<file path="config.mk">
export PLATFORM = asap7
export DESIGN_NAME = lc3_run_monitor
export DESIGN_NICKNAME = d
export VERILOG_FILES = /design/src/rtl/lc3_mon_pkg.sv /design/src/rtl/lc3_bp_match.sv /design/src/rtl/lc3_run_monitor.sv
export SDC_FILE = /design/constraint.sdc
export NUM_CORES = 1
export LEC_CHECK = 0
export ABC_AREA = 1
export BUFFER_PORTS_ARGS = -buffer_cell BUFx2_ASAP7_75t_R
export CAP_MARGIN = 10
export CORE_MARGIN = 1
export CORE_UTILIZATION = 55
export CORNER = BC
export DETAILED_ROUTE_END_ITERATION = 10
export GPL_ROUTABILITY_DRIVEN = 0
export PLACE_DENSITY_LB_ADDON = 0.3
export SLEW_MARGIN = 20
export SYNTH_ARGS = -nofsm -noshare
export SYNTH_HDL_FRONTEND = slang
export SYNTH_SLANG_ARGS = --single-unit
</file>
<file path="constraint.sdc">
# times in ps, capacitances in fF
create_clock -name clock -period 270 [get_ports clock]
set_input_delay 0 -clock clock [delete_from_list [all_inputs] [get_ports clock]]
set_output_delay 0 -clock clock [all_outputs]
set_load 2 [all_outputs]
</file>
<file path="src/rtl/lc3_mon_pkg.sv">
// Shared types and constants for the LC-3 run monitor.
// Pure declarations: no latency and no flow control.
package lc3_mon_pkg;

  typedef enum logic [1:0] {
    IDLE  = 2'b00,
    RUN   = 2'b01,
    BREAK = 2'b10,
    STOP  = 2'b11
  } mon_state_t;

  typedef enum logic [1:0] {
    NONE    = 2'b00,
    HALT    = 2'b01,
    BP      = 2'b10,
    TIMEOUT = 2'b11
  } stop_reason_t;

  localparam logic [15:0] HALT_OPCODE = 16'hF025;

endpackage

</file>
<file path="src/rtl/lc3_bp_match.sv">
// PC breakpoint comparator array; the lowest enabled matching slot wins.
// Purely combinational (zero latency); there is no backpressure.
module lc3_bp_match #(
  parameter int NUM_BP = 2,
  parameter int ADDR_W = 16
) (
  input  logic [ADDR_W-1:0]        pc,
  input  logic [NUM_BP*ADDR_W-1:0] bp_addr,
  input  logic [NUM_BP-1:0]        bp_en,
  output logic                     hit,
  output logic [2:0]               index
);

  // Scan from the top down so that the lowest matching slot is written last.
  always_comb begin
    hit   = 1'b0;
    index = 3'd0;
    for (int i = NUM_BP - 1; i >= 0; i--) begin
      if (bp_en[i] && (pc == bp_addr[i*ADDR_W +: ADDR_W])) begin
        hit   = 1'b1;
        index = 3'(i);
      end
    end
  end

endmodule

</file>
<file path="src/rtl/lc3_run_monitor.sv">
// Run control and watchdog for the LC-3 core: gates cpu_en; stops on HALT, breakpoint or timeout.
// Stop takes effect on the edge after the cause (cpu_en drops with done); no backpressure.
module lc3_run_monitor
  import lc3_mon_pkg::*;
#(
  parameter int CNT_W      = 32,
  parameter int MAX_CYCLES = 50000,
  parameter int NUM_BP     = 2,
  parameter int ADDR_W     = 16
) (
  input  logic                     clock,
  input  logic                     reset,
  input  logic                     start,
  input  logic                     resume,
  input  logic                     fetch_done,
  input  logic [15:0]              ir,
  input  logic [ADDR_W-1:0]        pc,
  input  logic [NUM_BP*ADDR_W-1:0] bp_addr,
  input  logic [NUM_BP-1:0]        bp_en,
  output logic                     cpu_en,
  output logic                     running,
  output logic                     done,
  output logic [1:0]               stop_reason,
  output logic [2:0]               bp_index,
  output logic [CNT_W-1:0]         cycle_count,
  output logic [CNT_W-1:0]         instr_count
);

  // Compare in 64 bits so a narrow counter never aliases onto a large limit.
  localparam bit          TO_EN  = (MAX_CYCLES != 0);
  localparam logic [63:0] TO_LIM = 64'(MAX_CYCLES) - 64'd1;

  mon_state_t   state, state_nxt;
  stop_reason_t reason_q;
  logic         bp_mask;
  logic         bp_hit;
  logic [2:0]   bp_idx;
  logic         fire_halt, fire_bp, fire_to;

  lc3_bp_match #(
    .NUM_BP (NUM_BP),
    .ADDR_W (ADDR_W)
  ) u_bp_match (
    .pc      (pc),
    .bp_addr (bp_addr),
    .bp_en   (bp_en),
    .hit     (bp_hit),
    .index   (bp_idx)
  );

  assign fire_halt = fetch_done && (ir == HALT_OPCODE);
  assign fire_bp   = fetch_done && bp_hit && !bp_mask;
  assign fire_to   = TO_EN && (64'(cycle_count) == TO_LIM);

  always_ff @(posedge clock or posedge reset) begin
    if (reset) state <= IDLE;
    else       state <= state_nxt;
  end

  always_comb begin
    state_nxt = state;
    case (state)
      IDLE:  if (start) state_nxt = RUN;
      RUN: begin
        if (start)          state_nxt = RUN;
        else if (fire_halt) state_nxt = STOP;
        else if (fire_bp)   state_nxt = BREAK;
        else if (fire_to)   state_nxt = STOP;
      end
      BREAK: if (start || resume) state_nxt = RUN;
      STOP:  if (start) state_nxt = RUN;
      default: state_nxt = IDLE;
    endcase
  end

  always_comb begin
    cpu_en      = (state == RUN);
    running     = (state == RUN);
    stop_reason = reason_q;
  end

  always_ff @(posedge clock or posedge reset) begin
    if (reset) begin
      done        <= 1'b0;
      reason_q    <= NONE;
      bp_index    <= 3'd0;
      bp_mask     <= 1'b0;
      cycle_count <= '0;
      instr_count <= '0;
    end else begin
      done <= (state == RUN) && ((state_nxt == STOP) || (state_nxt == BREAK));
      if (start) begin
        reason_q    <= NONE;
        bp_index    <= 3'd0;
        bp_mask     <= 1'b0;
        cycle_count <= '0;
        instr_count <= '0;
      end else begin
        case (state)
          RUN: begin
            if (cycle_count != '1) cycle_count <= cycle_count + CNT_W'(1);
            if (fetch_done) begin
              bp_mask <= 1'b0;
              if (instr_count != '1) instr_count <= instr_count + CNT_W'(1);
            end
            if (fire_halt) begin
              reason_q <= HALT;
            end else if (fire_bp) begin
              reason_q <= BP;
              bp_index <= bp_idx;
            end else if (fire_to) begin
              reason_q <= TIMEOUT;
            end
          end
          // The core may still present the breakpoint's fetch after resume; mask it once.
          BREAK: begin
            if (resume) begin
              reason_q <= NONE;
              bp_mask  <= 1'b1;
            end
          end
          default: ;
        endcase
      end
    end
  end

endmodule

</file>
==> results of run 1 <==
-- cell usage in the layout (no fill, tap or decap), types with 2 or more instances in the layout --
cell / n
AND2x2: 19
AND3x1: 31
AND4x1: 9
AND5x1: 2
AO21x1: 21
AOI211x1: 3
AOI21x1: 20
AOI22x1: 4
BUFx2: 150
BUFx3: 8
BUFx4: 9
BUFx6f: 4
DFFASRHQNx1: 71
INVx1: 114
INVx2: 11
INVx3: 3
INVx4: 4
INVx5: 2
NAND2x1: 76
NAND2x2: 2
NAND3x1: 10
NAND3x2: 2
NOR2x1: 73
NOR2x2: 6
NOR3x1: 5
OA21x2: 12
OAI21x1: 28
OAI22x1: 30
OR2x2: 2
OR3x1: 3
OR4x1: 12
TIEHIx1: 71
TIELOx1: 2
XNOR2x2: 9
XOR2x2: 24
-- power by group through the flow --
stage | clock, W | combinational, W | sequential (W)
finish | 0.000277 | 0.000354 | 0.000281
global route | 0.000293 | 0.000371 | 0.000281
CTS | 0.000280 | 0.000352 | 0.000281
detailed placement | 0 | 0.000346 | 0.000288
global placement | 0 | 0.000341 | 0.000287
floorplan | 0 | 0.000281 | 0.000285
-- worst max-delay path: stages, from the launching register on --
cell and delay [ps]:
DFFASRHQNx1 53, NOR2x2 18, NAND3x2 20, NOR3x2 19
NAND3x2 21, NOR2x2 18, NAND3x1 20, OAI21x1 13
INVx2 25, BUFx6f 24, OAI22x1 11
-- cell usage after synthesis (19+ instances only) --
cell type / number
INVx1: 115
NAND2x1: 76
NOR2x1: 73
DFFASRHQNx1: 71
AND3x1: 31
OAI22x1: 30
OAI21x1: 28
XOR2x2: 24
AO21x1: 21
AOI21x1: 20
AND2x2: 19
-- worst max-delay path by stage --
stage                     slack [ps]  cells after the start              to      startpoint
after global routing               3                     10  instr_count[8]  instr_count[0]
after detailed placement          18                     10  instr_count[1]  instr_count[0]
after CTS                         15                     10  instr_count[6]  instr_count[0]
after floorplan                   23                      9  instr_count[4]  instr_count[1]
after global placement            25                     10  instr_count[6]  instr_count[0]
final                             14                     10  instr_count[5]  instr_count[0]
-- metrics by stage --
| step | hold WS (ps) | utilization, % | cell area, um^2 |
|---|---|---|---|
| after global placement | 27.4 | 66.7 | 94.6 |
| after detailed placement | 28.2 | 66.7 | 94.6 |
| final | 4.41 | 68.4 | 97.0 |
| after floorplan | 13.9 | - | 82.3 |
| after global routing | 5.57 | 68.4 | 97.0 |
| after CTS | 3.75 | 68.4 | 97.0 |
-- what timing repair did --
item	in CTS	in global routing
hold buffers	10	0
setup endpoints to repair	0	4
endpoints found under the hold margin	43	0
setup buffers	0	1
-- sequential cells by signal (all words and copies together), names as in the netlist --
register	cells
stop_reason	2
instr_count	32
done	1
state	2
bp_mask	1
cycle_count	32
bp_index	1
-- metal layers --
metal	vias to the layer above	routed length, um	part of all wire, %
M3	401	777	48
M5	0	73	4.5
M1	2365	-	-
M4	74	208	13
M6	0	0	0
M7	-	0	0
M2	3264	557	34
-- cells by family after synthesis --
logic type                after synthesis
xor gates and xnor gates               34
other                                   2
and+or+nand+nor                       255
AOI/OAI and AO/OA                     118
DFF                                    71
buffers and inverters                 145
-- cell type report --
| type | instances | share of cell area (%) |
|---|---|---|
| tie cells | 73 | 3.29 |
| repair buffers | 162 | 12.6 |
| inverters | 128 | 6.05 |
| multi-input cells | 407 | 46.0 |
| clock buffers | 10 | 1.19 |
| well taps | 88 | 2.64 |
| flip-flops and latches | 71 | 27.7 |
| clock inverters | 6 | 0.541 |
==> flow_metrics.tcl, run 1 <==
set metrics [dict create \
    syn_inst 625 \
    numCtsBuffers 9 \
    final_cells 945 \
    grt_pass1_wl_um 2670 \
    synth_top_area_share_pct 34.0 \
    grtUsageTotal_pct 10.4 \
    synth_ff_type "DFFASRHQNx1" \
    cp_max_fo 10 \
    m2_usage_pct 22.2 \
    grt_remaining_overflow 0 \
    cts_tree "done" \
    min_delay_path_depth 4 \
    drc 0 \
    clk_pin_slew_worst_paths_ps 20 \
    pre_cts_ws_ps 17.8 \
    synthSimpleGateAreaFrac_pct 31.6 \
    vdd_drop_max_mv 3.71 \
    drive_gt1_share_pct 31.6 \
    synth_top_area_cell "DFFASRHQNx1" \
    reg2reg_slack_ps 14 \
    end_kind "flop" \
    clkSinkCount 71 \
    status "complete, no violations" \
    max-cap-violations 0 \
    cts_max_path_buffers 2 \
    first_pass_iters 3 \
    min_to "cycle_count[12]" \
    rsz0062_at_grt "no" \
    final_max_slew_viol_count 0 \
    dieArea_um2 196 \
    synthXorXnorAreaFrac_pct 6.90 \
    ant_nets 0 \
    viasPerCell 6.46 \
    clockRootBuffer "BUFx4" \
    yosysWarnings 1 \
    p_seq_share_pct 30.8 \
    wire_per_inst_um 1.71 \
    setup_viol 0 \
    place_hpwl_um 1310 \
    grt_max_degree 38 \
    synth.distinct_cells 39 \
    async_reset_ff_share_pct 100 \
    synth_area_um2 79.2 \
    multiInputGateArea_um2 44.6 \
    m3_usage_pct 20.7 \
    power_density_nw_per_um2 9400 \
    min_period_over_period_pct 94.9 \
    synth_area_leaders "DFFASRHQNx1 (34%), NAND2x1 (8.4%), NOR2x1 (8.1%), INVx1 (6.4%), OAI22x1 (5.5%)" \
    p_int_w 0.000510 \
    drt_wl_total_um 1620 \
    fp.coreArea_um2 142 \
    die_x_um 14.0 \
    min_period_ps 256 \
    htreeDepth 3 \
    regToRegStartpoint "instr_count[0]" \
    ctsResizeCount 0 \
    power_frac_clock_pct 30.4 \
    post-route-worst-setup-slack_ps 13.8 \
    grt_util_m4_pct 4.53 \
    start_kind "flop" \
    total_power_w 0.000912 \
    critical_path_class "flop to flop" \
    first_iter_violations 69 \
    hold_viol_final 0 \
    rows 44 \
    avgSynthCellArea_um2 0.127 \
    swShare_pct 44.0 \
    switchingPower_w 0.000401 \
    required_ps 313 \
    grt_pass1_vias 6032 \
    worstPathArrival_ps 299 \
    dp.cells 918 \
    ys_ff_latch 71 \
    synthToLayoutAreaGrowth_pct 22.6 \
    die_h_um 14.0 \
    vias 6104 \
    hold_start "start" \
    layout.nets 923 \
    fmax_mhz 3900 \
    synth_comb_area_leader "simple AND/OR/NAND/NOR gates" \
    final.fill_count 777 \
    ys_seq_area_share_pct 34.0 \
    initial_core_util_pct 55.9 \
    pwr-share-comb_pct 38.8 \
    skew_ps 4.48 \
    setup-tns-final_ps 0 \
    synthAdderAreaFrac_pct 0 \
    grt-busiest-layer "M2" \
    min-delay-path-class "input pin to flop" \
    io_pins 143 \
    synth_compound_area_share_pct 17.9 \
    ff2ff_path_depth 10 \
    regArea_um2 26.9 \
    insertion_delay_ps 49 \
    diodes 0 \
    tightestPinTransition_ps 115 \
    port_buffers 140 \
    p_leak_nw 50.6 \
    rr_endpoint "instr_count[5]" \
    slew_headroom_pct 64.2 \
]
Note: power is estimated with default switching activity, not from simulation.
==> inputs of run 2 (changes only) <==
--- a/config.mk
+++ b/config.mk
@@ -7,13 +7,13 @@
 export LEC_CHECK = 0
 export ABC_AREA = 1
 export BUFFER_PORTS_ARGS = -buffer_cell BUFx2_ASAP7_75t_R
-export CAP_MARGIN = 10
+export CORE_ASPECT_RATIO = 0.9
 export CORE_MARGIN = 1
 export CORE_UTILIZATION = 55
 export CORNER = BC
 export DETAILED_ROUTE_END_ITERATION = 10
 export GPL_ROUTABILITY_DRIVEN = 0
-export PLACE_DENSITY_LB_ADDON = 0.3
+export PLACE_DENSITY = 0.91
 export SLEW_MARGIN = 20
 export SYNTH_ARGS = -nofsm -noshare
 export SYNTH_HDL_FRONTEND = slang
==> run 2 against run 1 <==
The run now ends with hold timing unresolved; sequential share of layout area grew 0.21 points; register-to-register slack about the same; non-clock buffer count down 5.
==> flow_metrics.tcl, run 2 (same netlist as run 1, synthesis figures left out) <==
set metrics [dict create \
    start_kind "flop" \
    place_hpwl_um 1260 \
    grt_max_degree 72 \
    grt_util_m4_pct 4.79 \
    post-route-util_pct 69.2 \
    regToRegStartpoint "instr_count[1]" \
    tightestPinTransition_ps 193 \
    synthToLayoutAreaGrowth_pct 21.6 \
    swShare_pct 44.0 \
    grtUsageTotal_pct 10.1 \
    min_period_ps 255 \
    setup-tns-final_ps 0 \
    violations "hold timing" \
    rr_endpoint "instr_count[2]" \
    first_iter_violations 116 \
    most-common-layout-cells "BUFx2 (148), INVx1 (114), NAND2x1 (76), NOR2x1 (73)" \
    clockRootBuffer "BUFx4" \
    setup_viol 0 \
    critical_path_class "flop to flop" \
    switchingPower_w 0.000396 \
    viasPerCell 6.49 \
    p_seq_share_pct 31.2 \
    die_h_um 13.4 \
    power_frac_clock_pct 30.3 \
    min_period_over_period_pct 94.6 \
    worstPathArrival_ps 297 \
    crit_chain "NOR2x2 -> NAND3x2 -> NOR3x2 -> NAND3x2 -> NOR2x2 -> NAND3x1 -> OAI21x1 -> INVx2 -> BUFx6f -> OAI22x1" \
    grt-busiest-layer "M2" \
    rsz0062_at_grt "no" \
    ant_nets 0 \
    fp.coreArea_um2 139 \
    cts_max_path_buffers 2 \
    diodes 0 \
    grt_remaining_overflow 0 \
    pwr-share-comb_pct 38.5 \
    cp_max_fo 24 \
    wire_per_inst_um 1.70 \
    slew_headroom_pct 39.7 \
    initial_core_util_pct 56.9 \
    port_buffers 140 \
    holdWs_ps -3.29 \
    multiInputGateArea_um2 44.6 \
    end_kind "flop" \
    p_int_w 0.000503 \
    min-delay-path-class "input pin to asynchronous set/reset pin" \
    drc 0 \
    htreeDepth 3 \
    fmax_mhz 3920 \
    clk_pin_slew_worst_paths_ps 19 \
    dieArea_um2 196 \
    p_leak_nw 50.0 \
    die_x_um 14.6 \
    final_max_slew_viol_count 0 \
    ff2ff_path_depth 10 \
    clkSinkCount 71 \
    vdd_drop_max_mv 3.98 \
    regArea_um2 26.9 \
    top_regs "cycle_count x32, instr_count x32" \
    final_common_cell "BUFx2" \
    endpoint "instr_count[2]" \
    vias 6058 \
    first_pass_iters 4 \
    reg2reg_slack_ps 15 \
    grt_pass1_vias 5785 \
    layout.nets 918 \
    hold_viol_final 8 \
    skew_ps 3.88 \
    max-cap-violations 0 \
    m2_usage_pct 22.7 \
    final.fill_count 741 \
    m3_usage_pct 19.8 \
    drive_gt1_share_pct 31.2 \
    numCtsBuffers 9 \
    startpoint "instr_count[1]" \
    required_ps 312 \
    rows 41 \
    status "finished, violations left" \
    insertion_delay_ps 49 \
    drt_wl_total_um 1590 \
    grt_pass1_wl_um 2600 \
    cts_tree "done" \
    power_density_nw_per_um2 9330 \
    cp_slowest_cell "DFFASRHQNx1" \
    critPathMaxStageDelay_ps 60 \
    io_pins 143 \
]
run 2: changes by cell type in the layout (fill, tap and decap cells not counted):
cell,delta
INVx4,-2
INVx3,+2
BUFx3,-1
BUFx6f,-2
BUFx2,-2
run 2: how the worst min path moves through the flow:
stage,endpoint,cells past startpoint
finish,cycle_count[0],4
detailed placement,instr_count[31],3
CTS,stop_reason[0],5
global route,stop_reason[0],5
floorplan,bp_mask,3
global placement,bp_mask,4
run 2: area by class of cell:
class | instances | area share [%]
tap | 82 | 2.48
timing repair buffer | 157 | 12.1
sequential | 71 | 27.9
clock inverter | 6 | 0.515
inverter | 128 | 6.10
tie | 73 | 3.32
clock buffer | 10 | 1.20
multi-input combinational | 407 | 46.3
run 2: routing by layer:
layer | share of wire [%] | wire length, um | vias to the layer above
M7 | 0 | 0 | -
M6 | 0 | 0 | 0
M5 | 3.5 | 55 | 0
M4 | 14 | 217 | 73
M3 | 48 | 756 | 405
M2 | 35 | 558 | 3224
M1 | - | - | 2356
run 2: worst max-delay path, delay by kind of cell, from the launching register on:
kind / cells / cell delay (ps)
flip-flops: 1 / 60
AO/OA/AOI/OAI: 2 / 27
buffers and inverters: 2 / 34
AND/OR/NAND/NOR: 6 / 117
run 2: power by group through the flow:
stage / combinational (W) / sequential (W) / clock (W)
final: 0.000346 / 0.000280 / 0.000273
after global routing: 0.000362 / 0.000282 / 0.000288
after CTS: 0.000346 / 0.000281 / 0.000275
after detailed placement: 0.000339 / 0.000288 / 0
after global placement: 0.000337 / 0.000287 / 0
after floorplan: 0.000281 / 0.000285 / 0
run 2: timing repair:
action | 4_1_cts | 5_1_grt
resized for setup | 0 | 0
hold endpoints to repair | 42 | 0
hold buffers | 8 | 0
setup buffers | 0 | 0
run 2: stage by stage:
| step | setup slack, ps | std cells | cell area, um^2 | total power [W] | hold WS, ps |
|---|---|---|---|---|---|
| detailed placement | 21.7 | 910 | 94.1 | 0.000627 | 33.6 |
| finish | 14.6 | 934 | 96.3 | 0.000899 | -3.29 |
| floorplan | 22.6 | 696 | 82.3 | 0.000566 | 13.9 |
| CTS | 17.7 | 934 | 96.3 | 0.000902 | 5.13 |
| global route | 4.56 | 934 | 96.3 | 0.000931 | 5.72 |
| global placement | 25.8 | 910 | 94.1 | 0.000624 | 33.3 |
==> inputs of run 3 (changes only) <==
--- a/config.mk
+++ b/config.mk
@@ -9,11 +9,12 @@
 export BUFFER_PORTS_ARGS = -buffer_cell BUFx2_ASAP7_75t_R
 export CORE_ASPECT_RATIO = 0.9
 export CORE_MARGIN = 1
-export CORE_UTILIZATION = 55
+export CORE_UTILIZATION = 56
 export CORNER = BC
 export DETAILED_ROUTE_END_ITERATION = 10
 export GPL_ROUTABILITY_DRIVEN = 0
-export PLACE_DENSITY = 0.91
+export PLACE_DENSITY = 0.92
+export RECOVER_POWER = 100
 export SLEW_MARGIN = 20
 export SYNTH_ARGS = -nofsm -noshare
 export SYNTH_HDL_FRONTEND = slang
==> run 3 against run 2 <==
The flow now finishes without violations; die area fell by 1.5%; non-clock buffer count rose by 8; design area rose by 0.32%; worst hold slack improved by 8.6 ps; largest cell class unchanged.
==> flow_metrics.tcl, run 3 (same netlist as run 1, synthesis figures left out) <==
set metrics [dict create \
    fmax_mhz 3860 \
    hold_buffers 12 \
    post-route-worst-setup-slack_ps 11.1 \
    cts_tree "done" \
    min_period_over_period_pct 95.9 \
    cts_setup_buffers 0 \
    final_max_slew_viol_count 0 \
    initial_core_util_pct 57.3 \
    min-delay-path-class "input pin to flop" \
    die_h_um 13.3 \
    ff2ff_path_depth 9 \
    worstPathArrival_ps 293 \
    cts_max_path_buffers 2 \
    layout.nets 926 \
    tightestPinTransition_ps 168 \
    clockRootBuffer "BUFx4" \
    end_kind "flop" \
    first_pass_iters 4 \
    critical_path_class "flop to flop" \
    diodes 0 \
    io_pins 143 \
    min_delay_path_depth 5 \
    insertion_delay_ps 48 \
    final_common_cell "BUFx2" \
    hold_viol_final 0 \
    most-common-layout-cells "BUFx2 (159), INVx1 (123), NAND2x1 (77), NOR2x1 (75)" \
    max-cap-violations 0 \
    ant_nets 0 \
    min_period_ps 259 \
    vias 6031 \
    vdd_drop_max_mv 4.83 \
    htreeDepth 3 \
    holdWs_ps 5.30 \
    setup-tns-final_ps 0 \
    cp_max_fo 27 \
    rows 41 \
    grt_pass1_wl_um 2630 \
    setup_viol 0 \
    port_buffers 140 \
    grt_remaining_overflow 0 \
    numCtsBuffers 9 \
    clkSinkCount 71 \
    fp.coreArea_um2 138 \
    dieArea_um2 193 \
    ctsResizeCount 0 \
    status "complete, no violations" \
    grt_max_degree 53 \
    final.fill_count 691 \
    place_hpwl_um 1290 \
    p_leak_nw 50.1 \
    clk_pin_slew_worst_paths_ps 18 \
    first_iter_violations 129 \
    viasPerCell 6.40 \
    grt_pass1_vias 5805 \
    rsz0062_at_grt "no" \
    required_ps 304 \
    drive_gt1_share_pct 30.5 \
    power_density_nw_per_um2 9410 \
    top_regs "cycle_count x32, instr_count x32" \
    die_x_um 14.5 \
    skew_ps 3.37 \
    wire_per_inst_um 1.68 \
    grtUsageTotal_pct 10.4 \
    start_kind "flop" \
    slew_headroom_pct 47.4 \
    pre_cts_ws_ps 16.6 \
    synthToLayoutAreaGrowth_pct 22.0 \
    drc 0 \
    drt_wl_total_um 1590 \
]
[run 3: stage by stage]
step                power (W)  cells  util, %  cell area, um^2
floorplan            0.000566    696        -             82.3
global placement     0.000627    913     68.3             94.3
detailed placement   0.000632    913     68.3             94.3
CTS                  0.000918    941     70.2             97.0
global route         0.000944    942     70.0             96.6
finish               0.000910    942     70.0             96.6
[run 3: path summary, 6_finish.rpt]
check	startpoint	endpoint	slack, ps
hold reg to reg	instr_count[3]	instr_count[3]	38
setup / recovery	instr_count[0]	instr_count[5]	11
min in group asynchronous	reset	cycle_count[13]	14
max in group asynchronous	reset	stop_reason[1]	194
setup reg to reg	instr_count[0]	instr_count[5]	11
hold / removal	start	state[0]	5
[run 3: final cells by class]
class,count,area (um^2),area share [%]
Multi-Input combinational cell,407,44.4,46.0
Timing Repair Buffer,165,12.2,12.6
Clock buffer,12,1.40,1.45
Sequential cell,71,26.9,27.9
Tap cell,82,2.39,2.47
Inverter,128,5.74,5.95
Tie cell,73,3.19,3.30
Clock inverter,4,0.335,0.347
[run 3: per-layer routing]
layer	GRT usage, %	wire, um	vias up
M6	0	0	0
M2	23.2	550	3151
M7	0	0	-
M4	4.78	212	86
M3	20.3	759	423
M1	-	-	2371
M5	3.01	63	0
[run 3: power by group]
part / internal [W] / switching [W] / leakage (nW) / total, W
sequential: 0.000260 / 0.0000189 / 7.15 / 0.000279
clock: 0.000134 / 0.000148 / 1.35 / 0.000282
combinational: 0.000129 / 0.000220 / 41.6 / 0.000349
total: 0.000523 / 0.000387 / 50.1 / 0.000910
[run 3: worst max-delay path: stages (launching register included)]
cell,delay [ps]
DFFASRHQNx1,54
NOR2x2,19
NAND3x2,20
NOR3x2,20
NAND3x2,22
NOR2x2,18
NAND3x1,19
OAI21x1,11
BUFx4f,32
OAI22x1,18
